$ cat config.mk
export PLATFORM = asap7
export DESIGN_NAME = spi_slave_param
export DESIGN_NICKNAME = d
export VERILOG_FILES = /design/src/rtl/spi_slave_param.sv
export SDC_FILE = /design/constraint.sdc
export NUM_CORES = 1
export LEC_CHECK = 0
export BUFFER_PORTS_ARGS = -buffer_cell BUFx4_ASAP7_75t_R
export CAP_MARGIN = 0
export CORE_UTILIZATION = 53
export CORNER = BC
export CTS_CLUSTER_SIZE = 40
export DETAILED_ROUTE_END_ITERATION = 10
export PLACE_DENSITY = 0.78
export SLEW_MARGIN = 20
export SYNTH_ARGS = -nofsm -noshare
export SYNTH_HDL_FRONTEND = slang
export SYNTH_SLANG_ARGS = --single-unit
$ cat constraint.sdc
# times in ps, capacitances in fF
create_clock -name clk -period 180 [get_ports clk]
set_input_delay 36 -clock clk [delete_from_list [all_inputs] [get_ports clk]]
set_output_delay 36 -clock clk [all_outputs]
set_load 5 [all_outputs]
$ cat src/rtl/spi_slave_param.sv
// Parametrised SPI slave frame engine: receives {cmd,payload} MSB first, optionally
// streams back a handshaked tx word, and flags aborted frames / read timeouts.
module spi_slave_param #(
    parameter int                 CMD_W      = 2,
    parameter int                 DATA_W     = 8,
    parameter int                 TX_TIMEOUT = 15,
    parameter logic [CMD_W-1:0]   RD_CMD     = '1
) (
    input  logic                      clk,
    input  logic                      rst_n,
    input  logic                      SS_n,
    input  logic                      MOSI,
    input  logic [DATA_W-1:0]         tx_data,
    input  logic                      tx_valid,
    output logic                      MISO,
    output logic [CMD_W+DATA_W-1:0]   rx_data,
    output logic                      rx_valid,
    output logic                      tx_ready,
    output logic                      frame_err
);

    localparam int RX_W   = CMD_W + DATA_W;
    localparam int BIT_W  = $clog2(RX_W + 1);
    localparam int TXC_W  = $clog2(DATA_W + 1);
    localparam int WAIT_W = (TX_TIMEOUT > 1) ? $clog2(TX_TIMEOUT + 1) : 1;

    localparam logic [2:0] IDLE    = 3'd0;
    localparam logic [2:0] RECV    = 3'd1;
    localparam logic [2:0] WAIT_TX = 3'd2;
    localparam logic [2:0] SEND    = 3'd3;
    localparam logic [2:0] DONE    = 3'd4;

    logic [2:0]        state;
    logic [BIT_W-1:0]  bit_cnt;
    logic [TXC_W-1:0]  tx_cnt;
    logic [WAIT_W-1:0] wait_cnt;
    logic [RX_W-2:0]   shift_reg;
    logic [DATA_W-1:0] tx_shift;
    logic [RX_W-1:0]   rx_word;

    // Word as it stands once the current MOSI bit is included.
    assign rx_word  = {shift_reg, MOSI};
    assign tx_ready = (state == WAIT_TX);

    always_ff @(posedge clk) begin
        if (!rst_n) begin
            state     <= IDLE;
            bit_cnt   <= '0;
            tx_cnt    <= '0;
            wait_cnt  <= '0;
            shift_reg <= '0;
            tx_shift  <= '0;
            MISO      <= 1'b0;
            rx_data   <= '0;
            rx_valid  <= 1'b0;
            frame_err <= 1'b0;
        end else begin
            rx_valid  <= 1'b0;
            frame_err <= 1'b0;
            if (SS_n) begin
                // Deselect overrides everything, including the final RECV bit.
                if (state == RECV || state == WAIT_TX || state == SEND)
                    frame_err <= 1'b1;
                state    <= IDLE;
                bit_cnt  <= '0;
                tx_cnt   <= '0;
                wait_cnt <= '0;
                MISO     <= 1'b0;
            end else begin
                case (state)
                    IDLE: begin
                        state   <= RECV;
                        bit_cnt <= '0;
                    end
                    RECV: begin
                        shift_reg <= rx_word[RX_W-2:0];
                        bit_cnt   <= bit_cnt + 1'b1;
                        if (bit_cnt == BIT_W'(RX_W - 1)) begin
                            rx_data  <= rx_word;
                            rx_valid <= 1'b1;
                            state    <= (rx_word[RX_W-1 -: CMD_W] == RD_CMD) ? WAIT_TX : DONE;
                        end
                    end
                    WAIT_TX: begin
                        if (tx_valid) begin
                            // Latched word is kept pre-shifted so SEND always emits its MSB.
                            tx_shift <= {tx_data[DATA_W-2:0], 1'b0};
                            MISO     <= tx_data[DATA_W-1];
                            tx_cnt   <= TXC_W'(1);
                            state    <= SEND;
                        end else if (TX_TIMEOUT > 0) begin
                            if (wait_cnt == WAIT_W'(TX_TIMEOUT - 1)) begin
                                state     <= DONE;
                                frame_err <= 1'b1;
                            end else begin
                                wait_cnt <= wait_cnt + 1'b1;
                            end
                        end
                    end
                    SEND: begin
                        if (tx_cnt < TXC_W'(DATA_W)) begin
                            MISO     <= tx_shift[DATA_W-1];
                            tx_shift <= {tx_shift[DATA_W-2:0], 1'b0};
                            tx_cnt   <= tx_cnt + 1'b1;
                        end else begin
                            MISO  <= 1'b0;
                            state <= DONE;
                        end
                    end
                    DONE: begin
                        MISO <= 1'b0;
                    end
                    default: begin
                        state <= IDLE;
                        MISO  <= 1'b0;
                    end
                endcase
            end
        end
    end

endmodule

After elaboration in Yosys (flattened, before gate mapping)
Cells that the tools add are included.
- $add $sub $neg: 3
- order comparisons: 1
- equality and inequality tests: 12
- multiplexer cells: 22
- bitwise logic cells: 7
- reductions and logical operators: 15
- operators by type and width (operator ; count):
    $mux W8 ; 2
    $pmux W4 S2 ; 2
    $pmux W8 S2 ; 1
    $mux W3 ; 5
    $pmux W3 S5 ; 1
    $add A4 B1 Y4 const B ; 3
    $reduce_and A3 Y1 ; 3
    $eq A4 B4 Y1 const B ; 2
    $mux W1 ; 8
    $mux W4 ; 2
    $reduce_and A4 Y1 ; 2
    $not A1 Y1 ; 7
    $eq A3 B2 Y1 const B ; 2
    $lt A4 B4 Y1 const B ; 1
    $ne A2 B1 Y1 const B ; 2
    $ne A2 B2 Y1 const B ; 2
    $reduce_and A2 Y1 ; 2
    $reduce_bool A2 Y1 ; 2
    $reduce_or A2 Y1 ; 2
    $eq A3 B1 Y1 const B ; 1
    $eq A3 B3 Y1 const B ; 1
    $logic_not A3 Y1 ; 1
    $ne A3 B2 Y1 const B ; 1
    $pmux W1 S3 ; 1
    other kinds (3) ; 4
- bits in registers: 45
- input port bits: 13
- output and inout bits: 14

Depth between registers and ports, before layout
Gate-level depths: netlist of the first run.
- word-level depth: 5
- depth in mapped cells: 8
- depth with buffers taken out: 5

Least setup slack after synthesis of the first run
Ideal clock, no wire load.
- path type: reg-to-reg
- start point: register state[0]
- end point: register wait_cnt[2]
- setup time: 15.0 ps
- data arrival time: 163.7 ps
- slack: 1.3 ps
- stages on the path, launching flop included: 8
- period minus slack after synthesis: 178.7 ps
- path through: DFFHQNx1 -> BUFx6f -> NAND2x2 -> OR3x1 -> BUFx3 -> OR3x1 -> XOR2x2 -> AND2x2
- word-level cells in the longest chain between the ends: 2
- ends and longest elaborated chain (what ; line ; RTL):
    start, declared ; 33 ; logic [2:0] state;
    start signal, assigned ; 81 ; state <= (rx_word[RX_W-1 -: CMD_W] == RD_CMD) ? WAIT_TX : DONE;
    $eq A3 B2 Y1 ; 70 ; case (state)
    $reduce_and A3 Y1 (no line) ; n/a ;
    end signal, assigned ; 96 ; wait_cnt <= wait_cnt + 1'b1;
    end, declared ; 36 ; logic [WAIT_W-1:0] wait_cnt;
No other way between the ends.
A chain may end at the register's enable or synchronous reset.

Worst setup path after layout of the first run
- start point: register state[2]
- end point: register shift_reg[6]
- word-level cells in the longest chain between the ends: 2
- ends and longest elaborated chain (what ; line ; RTL):
    $eq A3 B1 Y1 ; 70 ;
    $reduce_and A2 Y1 (no line) ; n/a ;
    end signal, assigned ; 76 ; shift_reg <= rx_word[RX_W-2:0];
    end, declared ; 37 ; logic [RX_W-2:0] shift_reg;
No other way between the ends.

==> metrics.log, run 1 <==
[metrics] pin count of the biggest net entering global routing: 21
[metrics] port bufs: 26
[metrics] required time at the endpoint of the critical path: approximately 210 ps
[metrics] biggest cell delay along the critical path: around 50 ps
[metrics] PwrDens: around 20000 mW/mm²
[metrics] transition time at the pin with the least slew margin: 42.3 ps
[metrics] Combinational Power Share: about 18%
[metrics] adder-cell share of the synthesized area: 0%
[metrics] layout cell share with drive strength beyond 1: 44.3%
[metrics] M2 routed wirelength after detailed routing: around 210 µm
[metrics] placed cells: around 330
[metrics] wire length after detailed routing: a little over 500 µm
[metrics] area added between synthesis and finish: 17.2%
[metrics] average wire length per cell after detail routing: 1.47 µm
[metrics] largest family of logic cells by synthesized area: simple AND/OR/NAND/NOR gates
[metrics] number of distinct library cells after synthesis: 34
[metrics] leakage power summed over all cells: roughly 26 nW
[metrics] type of the worst min-delay path: input pin to register
[metrics] number of core rows: 28
[metrics] fraction of post-synthesis cell area in the top cell type by area: ~40%
[metrics] combined global-route utilization of all metal layers: 6.71%
[metrics] clock net sink count: 44
[metrics] clock insertion delay at the later pin of the skew report: between 40 and 50 ps
[metrics] internal cell power: about 540 µW
[metrics] max-cap violations: 0
[metrics] setup clock skew after layout: approximately 4.2 ps
[metrics] ANT nets after route: 0
[metrics] clock root cell: BUFx2
[metrics] final-layout setup total negative slack: 0 ps
[metrics] Total Die Area: between 90 and 100 µm²
[metrics] wire length of the first global-routing pass: approximately 840 µm
[metrics] most area-hungry cell type in the Yosys netlist: DFFHQNx1
[metrics] via count of the first global-routing pass: roughly 2000
[metrics] total power: 729 µW
[metrics] total count of max-transition violations in the final report: 0
[metrics] max FFs per register: 10
[metrics] syn avg cell area: between 0.1 and 0.15 µm²
[metrics] sequential share of the synthesized area: around two fifths
[metrics] CTS tree: built
[metrics] min cycle time layout: roughly 180 ps
[metrics] Worst EP arrival: roughly 210 ps
[metrics] post-place setup slack: 2.24 ps
[metrics] die height: 9.76 µm
[metrics] standard cell with the maximum stage delay on the critical path: DFFHQNx2
[metrics] relative max-transition margin: just under 90%
[metrics] switching part of the total power: between 20% and 30%
[metrics] Flop pwr share: between 50% and 60%
[metrics] gp weighted congestion: 0.501
[metrics] post-synthesis share of cell area spent on and, or, nand and nor gates: between 20% and 30%
[metrics] run status: finished, final reports clean
[metrics] maximum achievable frequency: around 5.7 GHz
[metrics] maximum root-to-sink buffer count: 2
[metrics] Hold Fails Final Rpt: 0
[metrics] number of cells produced by synthesis: roughly 250
[metrics] DR DRC count: 0
[metrics] Net Sw Power: 188 µW
[metrics] share of the clock period used by the worst path: slightly below 100%
[metrics] critical path class: register to register
[metrics] Clock H-tree levels: 2
[metrics] number of register bits inferred by synthesis: 44
[metrics] share of the synthesized area in compound gates (AO/OA/AOI/OAI): a little over a fifth
[metrics] final number of setup-violating endpoints: 0
[metrics] final setup slack of the worst path: around 3.6 ps
[metrics] layout net count: ~300
[metrics] Post-Synthesis Cell Area: about 32 µm²
[metrics] CTS Hold Bufs: 0
[metrics] drt first pass iters: 3
[metrics] final std cells w/o fill: about 340
[metrics] vias per std cell: between 6 and 7
[metrics] Antenna Diode Count: 0
[metrics] M4 layer wire length in the routed design: 30 µm
[metrics] maximum resistive drop on vdd: around 5.7 mV
[metrics] placed wire-length estimate: 356 µm
[metrics] M3 routed wirelength: 245 µm
[metrics] biggest area contributors in the synthesized netlist: DFFHQNx1, OA211x2, NAND2x1
[metrics] Post-Syn Nets: 261
[metrics] Initial Utilization: between 50% and 60%
[metrics] Critical Path End Type: register
[metrics] floorplan core area: roughly 60 µm²
[metrics] Top-Level Pins: 27
[metrics] type of element launching the critical path: register
[metrics] number of DRC markers after the initial detailed-route iteration: 62
[metrics] Yosys warning count: 1
[metrics] ordered cell list for the critical path: BUFx6f > BUFx3 > AND4x1 > BUFx2 > OR2x4 > OA211x2
[metrics] DIE WIDTH: just under 10 µm
[metrics] cts bufs inserted: 5
[metrics] worst-path maximum fanout: 5
[metrics] gr ovfl total: 0
[metrics] power share of the clock group: between 20 and 30%
[metrics] area share of xor/xnor cells in the synthesized design: under 10%
[metrics] via count: approximately 2100
[metrics] clk slew on worst S/H paths: 29 ps
-- power groups by stage --
stage / sequential, mW / combinational, mW / clock [mW]
final: 0.391 / 0.131 / 0.207
after floorplan: 0.404 / 0.0994 / 0
after global placement: 0.407 / 0.118 / 0
after global routing: 0.392 / 0.136 / 0.221
after detailed placement: 0.407 / 0.119 / 0
after CTS: 0.391 / 0.126 / 0.210
-- stage by stage --
stage	utilization (%)	area, µm²	hold WS (ps)
finish	64.1	37.4	18.0
floorplan	-	31.9	41.5
global placement	61.5	35.9	50.0
CTS	63.4	37.0	17.0
detailed placement	61.5	35.9	50.4
global route	64.1	37.4	16.0
-- cells in the mapped netlist --
master	number
BUFx6f	4
OR4x2	1
AO21x1	8
INVx1	35
OR3x1	7
OA21x2	4
AND5x1	1
XNOR2x1	1
BUFx2	5
BUFx3	5
AND2x2	11
INVx2	2
NAND2x1	27
OAI21x1	9
NOR2x1	9
AO22x1	2
AOI221x1	1
OR2x2	4
DFFHQNx1	44
NAND2x2	1
BUFx12f	1
OR4x1	4
AND4x2	1
BUFx4f	1
AO32x1	3
AND2x4	2
AND4x1	3
INVx5	1
OA211x2	32
OR2x4	8
AND3x1	7
AOI21x1	2
NAND3x1	1
XOR2x2	1
-- placed cells by master (no fill, tap or decap), drive strengths merged --
master and instances:
AOI221 1, XNOR2 1, INV 39, AND3 7, AO32 3, OA21 4
NAND2 28, OR4 5, AO21 8, OA211 32, NOR2 9, OR3 7
OAI21 9, AO22 2, OR2 12, XOR2 1, AND4 4, BUF 54
AOI21 2, AND5 1, AND2 13, NAND3 1, DFFHQN 44
-- critical path, delay by kind of cell (launching register included) --
kind,cells,cell delay (ps)
AOI/OAI and AO/OA,1,19
and+or+nand+nor,2,46
buffers and inverters,3,52
DFF,1,50
-- final timing paths --
path                                start            to  slack (ps)  cells past startpoint
worst max-delay path             state[2]  shift_reg[6]           4                      6
worst min-delay path                rst_n   tx_shift[1]          18                      2
worst max register to register   state[2]  shift_reg[6]           4                      6
worst min register to register  tx_cnt[3]     tx_cnt[3]          52                      2
-- cell families (layout without fill, tap and decap cells) --
logic type	after synthesis	after routing
buffers and inverters	54	93
and+or+nand+nor	87	87
xor gates and xnor gates	2	2
AOI/OAI and AO/OA	61	61
DFF	44	44
-- final cells by class --
cell class | count | area [µm²]
multi-input cells | 150 | 15.6
repair buffers | 47 | 4.80
flip-flops and latches | 44 | 12.9
clock inverters | 1 | 0.0729
clock buffers | 7 | 0.671
well taps | 56 | 1.63
inverters | 38 | 1.75
fillers | 317 | 21.0
-- metal layers --
layer / share of wire (%) / vias to the layer above / track usage, %
M2: 42 / 1113 / 15.4
M5: 3.2 / 0 / 2.46
M1: - / 903 / -
M4: 6.0 / 20 / 2.32
M6: 0 / 0 / 0
M7: 0 / - / 0
M3: 49 / 77 / 12.6
-- what timing repair did --
item / CTS / global route
pin swaps: 0 / 2
setup buffers: 3 / 1
gates resized for setup: 2 / 7
cloned: 0 / 2
setup endpoints to repair: 1 / 11
Power figures use the tool's default switching activity.
==> inputs of run 2 (changes only) <==
Settings changed: ABC_AREA set to 1, GPL_TIMING_DRIVEN set to 0, PLACE_DENSITY 0.78 to 0.77, RECOVER_POWER set to 100.
==> metrics.log, run 2 <==
[metrics] clock insertion delay at the later pin of the skew report: around 41 ps
[metrics] vias per std cell: 5.80
[metrics] run status: finished, violations left
[metrics] DR DRC count: 0
[metrics] Worst EP arrival: about 220 ps
[metrics] clk slew on worst S/H paths: between 30 and 40 ps
[metrics] Antenna Diode Count: 0
[metrics] ANT nets after route: 0
[metrics] placed cells: roughly 350
[metrics] ordered cell list for the critical path: INVx4 > NAND2x2 > NOR2x2 > BUFx6f > NAND2x2 > AOI21x1 > BUFx3 > OAI21x1 > NOR2x2
[metrics] type of element launching the critical path: register
[metrics] post-place setup slack: -28.2 ps
[metrics] syn avg cell area: roughly 0.12 µm²
[metrics] share of the clock period used by the worst path: 104%
[metrics] average wire length per cell after detail routing: between 1 and 1.5 µm
[metrics] leading cell type by number of instances after synthesis: DFFHQNx1
[metrics] clock root cell: BUFx2
[metrics] final setup slack of the worst path: -6.54 ps
[metrics] post-synthesis share of cell area spent on and, or, nand and nor gates: about a quarter
[metrics] floorplan core area: 59.2 µm²
[metrics] gr ovfl total: 0
[metrics] CTS tree: built
[metrics] largest family of logic cells by synthesized area: compound AO/OA/AOI/OAI gates
[metrics] most area-hungry cell type in the Yosys netlist: DFFHQNx1
[metrics] gp weighted congestion: approximately 0.52
[metrics] wire length after detailed routing: roughly 540 µm
[metrics] transition time at the pin with the least slew margin: approximately 65 ps
[metrics] layout net count: approximately 330
[metrics] DIE WIDTH: between 9 and 10 µm
[metrics] via count of the first global-routing pass: roughly 2100
[metrics] type of the worst min-delay path: input pin to register
[metrics] max-cap violations: 0
[metrics] most common cell after layout, fill and taps aside: DFFHQNx1
[metrics] most used cells in the layout excluding fill and tap cells: DFFHQNx1, INVx1, NOR2x1
[metrics] max FFs per register: 10
[metrics] filler cell count in the final layout: between 300 and 400
[metrics] asr flop ratio synth: 0%
[metrics] maximum achievable frequency: 5.36 GHz
[metrics] biggest area contributors in the synthesized netlist: DFFHQNx1, NOR2x1, AOI21x1
[metrics] Total Die Area: 97.8 µm²
[metrics] standard cell with the maximum stage delay on the critical path: DFFHQNx2
[metrics] pin count of the biggest net entering global routing: 16
[metrics] number of core rows: 28
[metrics] worst-path maximum fanout: 5
[metrics] Post-Synthesis Cell Area: around 33 µm²
[metrics] critical path class: register to register
[metrics] dominant synthesized flop cell: DFFHQNx1
[metrics] sequential share of the synthesized area: 38.9%
[metrics] final number of setup-violating endpoints: 8
[metrics] layout cell share with drive strength beyond 1: between 20% and 30%
[metrics] fraction of post-synthesis cell area in the top cell type by area: about two fifths
[metrics] combined global-route utilization of all metal layers: 6.99%
[metrics] maximum root-to-sink buffer count: 2
[metrics] cell class contributing the biggest share of worst-path delay: flip-flops
[metrics] biggest cell delay along the critical path: roughly 57 ps
[metrics] number of cells produced by synthesis: between 200 and 300
[metrics] clock net sink count: 44
[metrics] via count: ~2200
[metrics] total count of max-transition violations in the final report: 0
[metrics] wire length of the first global-routing pass: 890 µm
[metrics] Post-Syn Nets: between 200 and 300
[metrics] cts bufs inserted: 5
[metrics] leakage power summed over all cells: around 26 nW
[metrics] number of DRC markers after the initial detailed-route iteration: 20
[metrics] min cycle time layout: around 190 ps
[metrics] Critical Path End Type: register
[metrics] setup clock skew after layout: approximately 4 ps
[metrics] final-layout setup total negative slack: -34.4 ps
[metrics] area share of xor/xnor cells in the synthesized design: 0.972%
[metrics] PwrDens: approximately 16000 mW/mm²
[metrics] setup repair after global routing missed its margin: true
[metrics] worst hold slack: ~9.6 ps
[metrics] relative max-transition margin: 79.6%
[metrics] maximum resistive drop on vdd: 4.16 mV
[metrics] violated checks: setup timing
[metrics] placed wire-length estimate: between 300 and 400 µm
[metrics] most common library cells after synthesis: DFFHQNx1, INVx1, NOR2x1
[metrics] final std cells w/o fill: 371
[metrics] Initial Utilization: 55.8%
[metrics] Top-Level Pins: 27
[metrics] Hold Fails Final Rpt: 0
[metrics] port bufs: 26
[metrics] area added between synthesis and finish: 21.4%
[metrics] share of the synthesized area in compound gates (AO/OA/AOI/OAI): 26.0%
[metrics] adder-cell share of the synthesized area: 0%
[metrics] number of register bits inferred by synthesis: between 40 and 50
[metrics] CTS Hold Bufs: 0
[metrics] worst path bufs/invs: 3
[metrics] number of distinct library cells after synthesis: 26
[metrics] drt first pass iters: 3
[metrics] die height: just under 10 µm
[metrics] Yosys warning count: 1
[metrics] Clock H-tree levels: 2
[metrics] required time at the endpoint of the critical path: ~210 ps
[run 2: cell types whose count changed in the layout (fill, tap and decap cells not counted), sizes merged, moves of 9 or more]
cell   change
AO21      +16
OR2       -12
AND2       -9
AOI21     +18
OAI21      +9
NOR2      +30
OA211     -31
[run 2: stage by stage]
stage	utilization, %	total power [mW]	area [µm²]
floorplan	-	0.446	33.1
global placement	63.1	0.462	37.4
detailed placement	63.1	0.462	37.4
CTS	66.3	0.634	39.2
global route	67.7	0.649	40.1
finish	67.7	0.634	40.1
[run 2: area by class of cell]
cell class	instances	area (µm²)	share of cell area, %
Clock inverter	1	0.102	0.255
Tap cell	56	1.63	4.08
Clock buffer	7	0.510	1.27
Buffer	6	0.671	1.67
Multi-Input combinational cell	168	17.8	44.5
Sequential cell	44	12.8	32.1
Inverter	46	2.19	5.46
Timing Repair Buffer	43	4.30	10.7
[run 2: power breakdown]
part / switching (mW) / internal [mW] / total, mW
Combinational: 0.0415 / 0.0303 / 0.0718
Clock: 0.125 / 0.0569 / 0.182
Sequential: 0.00633 / 0.374 / 0.381
Total: 0.173 / 0.462 / 0.634
[run 2: cells by family (layout without fill, tap and decap cells)]
group	Yosys count	after routing
and+or+nand+nor	87	87
AOI/OAI and AO/OA	79	79
buffers and inverters	53	103
DFF	44	44
xor gates and xnor gates	2	2
[run 2: what timing repair did]
action	CTS	global route
gates resized for setup	6	6
pin swaps	9	12
setup buffers	11	6
setup endpoints to repair	24	24
[run 2: worst paths after layout]
kind,start,end,slack [ps],cells past startpoint
worst min register to register,shift_reg[5],rx_data[6],38,1
worst max-delay path,state[1],tx_shift[1],-7,9
worst min-delay path,MOSI,rx_data[0],10,3
worst max register to register,state[1],tx_shift[1],-7,9
[run 2: metal layers]
| metal | part of all wire [%] | vias up | wire length (µm) | GRT usage [%] |
|---|---|---|---|---|
| M4 | 6.5 | 20 | 35 | 2.52 |
| M5 | 3.7 | 0 | 20 | 2.41 |
| M2 | 40 | 1103 | 218 | 15.2 |
| M6 | 0 | 0 | 0 | 0 |
| M7 | 0 | - | 0 | 0 |
| M1 | - | 945 | - | - |
| M3 | 49 | 82 | 267 | 13.9 |
[run 2: worst reg2reg max path, delay by kind of cell (launching register included)]
family,cells,stage delay (ps)
DFF,1,57
and+or+nand+nor,4,41
AOI/OAI and AO/OA,2,35
buffers and inverters,3,48
==> inputs of run 3 (changes only) <==
Settings changed: SKIP_LAST_GASP set to 1.
==> metrics.log, run 3 (same netlist as run 2, synthesis figures left out) <==
[metrics] combined global-route utilization of all metal layers: under 10%
[metrics] clock insertion delay at the later pin of the skew report: slightly above 40 ps
[metrics] Top-Level Pins: 27
[metrics] relative max-transition margin: 79.3%
[metrics] port bufs: 26
[metrics] Clock H-tree levels: 2
[metrics] clock net sink count: 44
[metrics] type of element launching the critical path: register
[metrics] cell class contributing the biggest share of worst-path delay: flip-flops
[metrics] clock root cell: BUFx2
[metrics] biggest cell delay along the critical path: around 57 ps
[metrics] total count of max-transition violations in the final report: 0
[metrics] via count: about 2200
[metrics] worst hold slack: about 9.6 ps
[metrics] M4 layer wire length in the routed design: ~33 µm
[metrics] layout net count: roughly 330
[metrics] maximum root-to-sink buffer count: 2
[metrics] PwrDens: between 15000 and 20000 mW/mm²
[metrics] Initial Utilization: 55.8%
[metrics] via count of the first global-routing pass: approximately 2100
[metrics] most common cell after layout, fill and taps aside: DFFHQNx1
[metrics] ordered cell list for the critical path: INVx4 > NAND2x2 > NOR2x2 > BUFx6f > NAND2x2 > AOI21x1 > BUFx3 > OAI21x1 > NOR2x2
[metrics] leakage power summed over all cells: around 26 nW
[metrics] die height: 9.89 µm
[metrics] ANT nets after route: 0
[metrics] vias per std cell: 5.80
[metrics] number of DRC markers after the initial detailed-route iteration: 31
[metrics] standard cell with the maximum stage delay on the critical path: DFFHQNx2
[metrics] share of the clock period used by the worst path: 104%
[metrics] average wire length per cell after detail routing: approximately 1.5 µm
[metrics] cts bufs inserted: 5
[metrics] type of the worst min-delay path: input pin to register
[metrics] most used cells in the layout excluding fill and tap cells: DFFHQNx1, INVx1, NOR2x1
[metrics] setup repair after global routing missed its margin: true
[metrics] M2 routed wirelength after detailed routing: approximately 220 µm
[metrics] total power: 636 µW
[metrics] transition time at the pin with the least slew margin: around 66 ps
[metrics] layout cell share with drive strength beyond 1: 29.8%
[metrics] min cycle time layout: approximately 190 ps
[metrics] maximum resistive drop on vdd: between 4 and 5 mV
[metrics] drt first pass iters: 3
[metrics] DIE WIDTH: 9.89 µm
[metrics] Critical path origin: state[1]
[metrics] maximum achievable frequency: 5.36 GHz
[metrics] placed wire-length estimate: between 300 and 400 µm
[metrics] required time at the endpoint of the critical path: 215 ps
[metrics] worst path bufs/invs: 3
[metrics] floorplan core area: a little under 60 µm²
[metrics] wire length of the first global-routing pass: 890 µm
[metrics] number of core rows: 28
[metrics] DR DRC count: 0
[metrics] clk slew on worst S/H paths: around 31 ps
[metrics] worst-path maximum fanout: 5
[metrics] Critical Path End Type: register
[metrics] final number of setup-violating endpoints: 8
[metrics] Hold Crit Start: MOSI
[metrics] area added between synthesis and finish: 21.3%
[metrics] final setup slack of the worst path: -6.70 ps
[metrics] critical path class: register to register
[metrics] placed cells: approximately 350
[metrics] wire length after detailed routing: roughly 540 µm
[metrics] Crit Reg-Reg Startpoint: state[1]
[metrics] filler cell count in the final layout: between 300 and 400
[metrics] Worst EP arrival: ~220 ps
[metrics] CTS tree: built
[metrics] max-cap violations: 0
[metrics] violated checks: setup timing
[metrics] max FFs per register: 10
[metrics] final std cells w/o fill: ~370
[metrics] Hold Fails Final Rpt: 0
[metrics] core occupancy in the finished layout: about two thirds
[metrics] run status: finished, violations left
[metrics] Total Die Area: about 98 µm²
[metrics] gp weighted congestion: approximately 0.52
[metrics] setup clock skew after layout: between 3 and 4 ps
[metrics] gr ovfl total: 0
[metrics] M3 routed wirelength: around 270 µm
[metrics] Antenna Diode Count: 0
[metrics] pin count of the biggest net entering global routing: 16
run 3: routing by layer:
metal / vias to the layer above / global-route usage [%] / part of all wire (%)
M6: 0 / 0 / 0
M3: 67 / 13.9 / 49
M1: 945 / - / -
M2: 1119 / 15.2 / 41
M7: - / 0 / 0
M4: 20 / 2.52 / 6.1
M5: 0 / 2.41 / 3.7
run 3: report_power, final:
group / total [mW] / internal [mW] / switching, mW
clock: 0.184 / 0.0570 / 0.127
combinational: 0.0718 / 0.0303 / 0.0415
sequential: 0.381 / 0.374 / 0.00632
run 3: tightest hold or removal path, delay by kind of cell:
kind,cells,cell delay (ps)
AOI/OAI and AO/OA,1,6
buffers and inverters,2,23
run 3: final cells by class:
class | count | area [µm²] | area share, %
well taps | 56 | 1.63 | 4.08
clock buffers | 7 | 0.510 | 1.27
repair buffers | 43 | 4.30 | 10.7
flip-flops and latches | 44 | 12.8 | 32.1
multi-input cells | 168 | 17.8 | 44.5
clock inverters | 1 | 0.102 | 0.255
inverters | 46 | 2.17 | 5.42
plain buffers | 6 | 0.671 | 1.67
run 3: path summary, 6_finish.rpt:
kind | slack, ps | cells after the start | to
max | -7 | 9 | tx_shift[1]
min | 10 | 3 | rx_data[0]
max reg2reg | -7 | 9 | tx_shift[1]
min reg2reg | 38 | 1 | rx_data[9]
run 3: metrics by stage:
stage               cell area [µm²]  TNS [ps]  setup WS, ps
finish                         40.1     -36.1         -6.70
global route                   40.1      -104         -12.3
global placement               37.4      -461         -26.7
CTS                            39.2     -26.4         -6.29
floorplan                      33.1     -94.0         -14.9
detailed placement             37.4      -464         -28.2
run 3: timing repair:
item	in CTS	in global routing
hold buffers	0	0
endpoints found under the setup margin	24	24
setup buffers	11	6
gates resized for setup	6	5
pin swaps	9	13
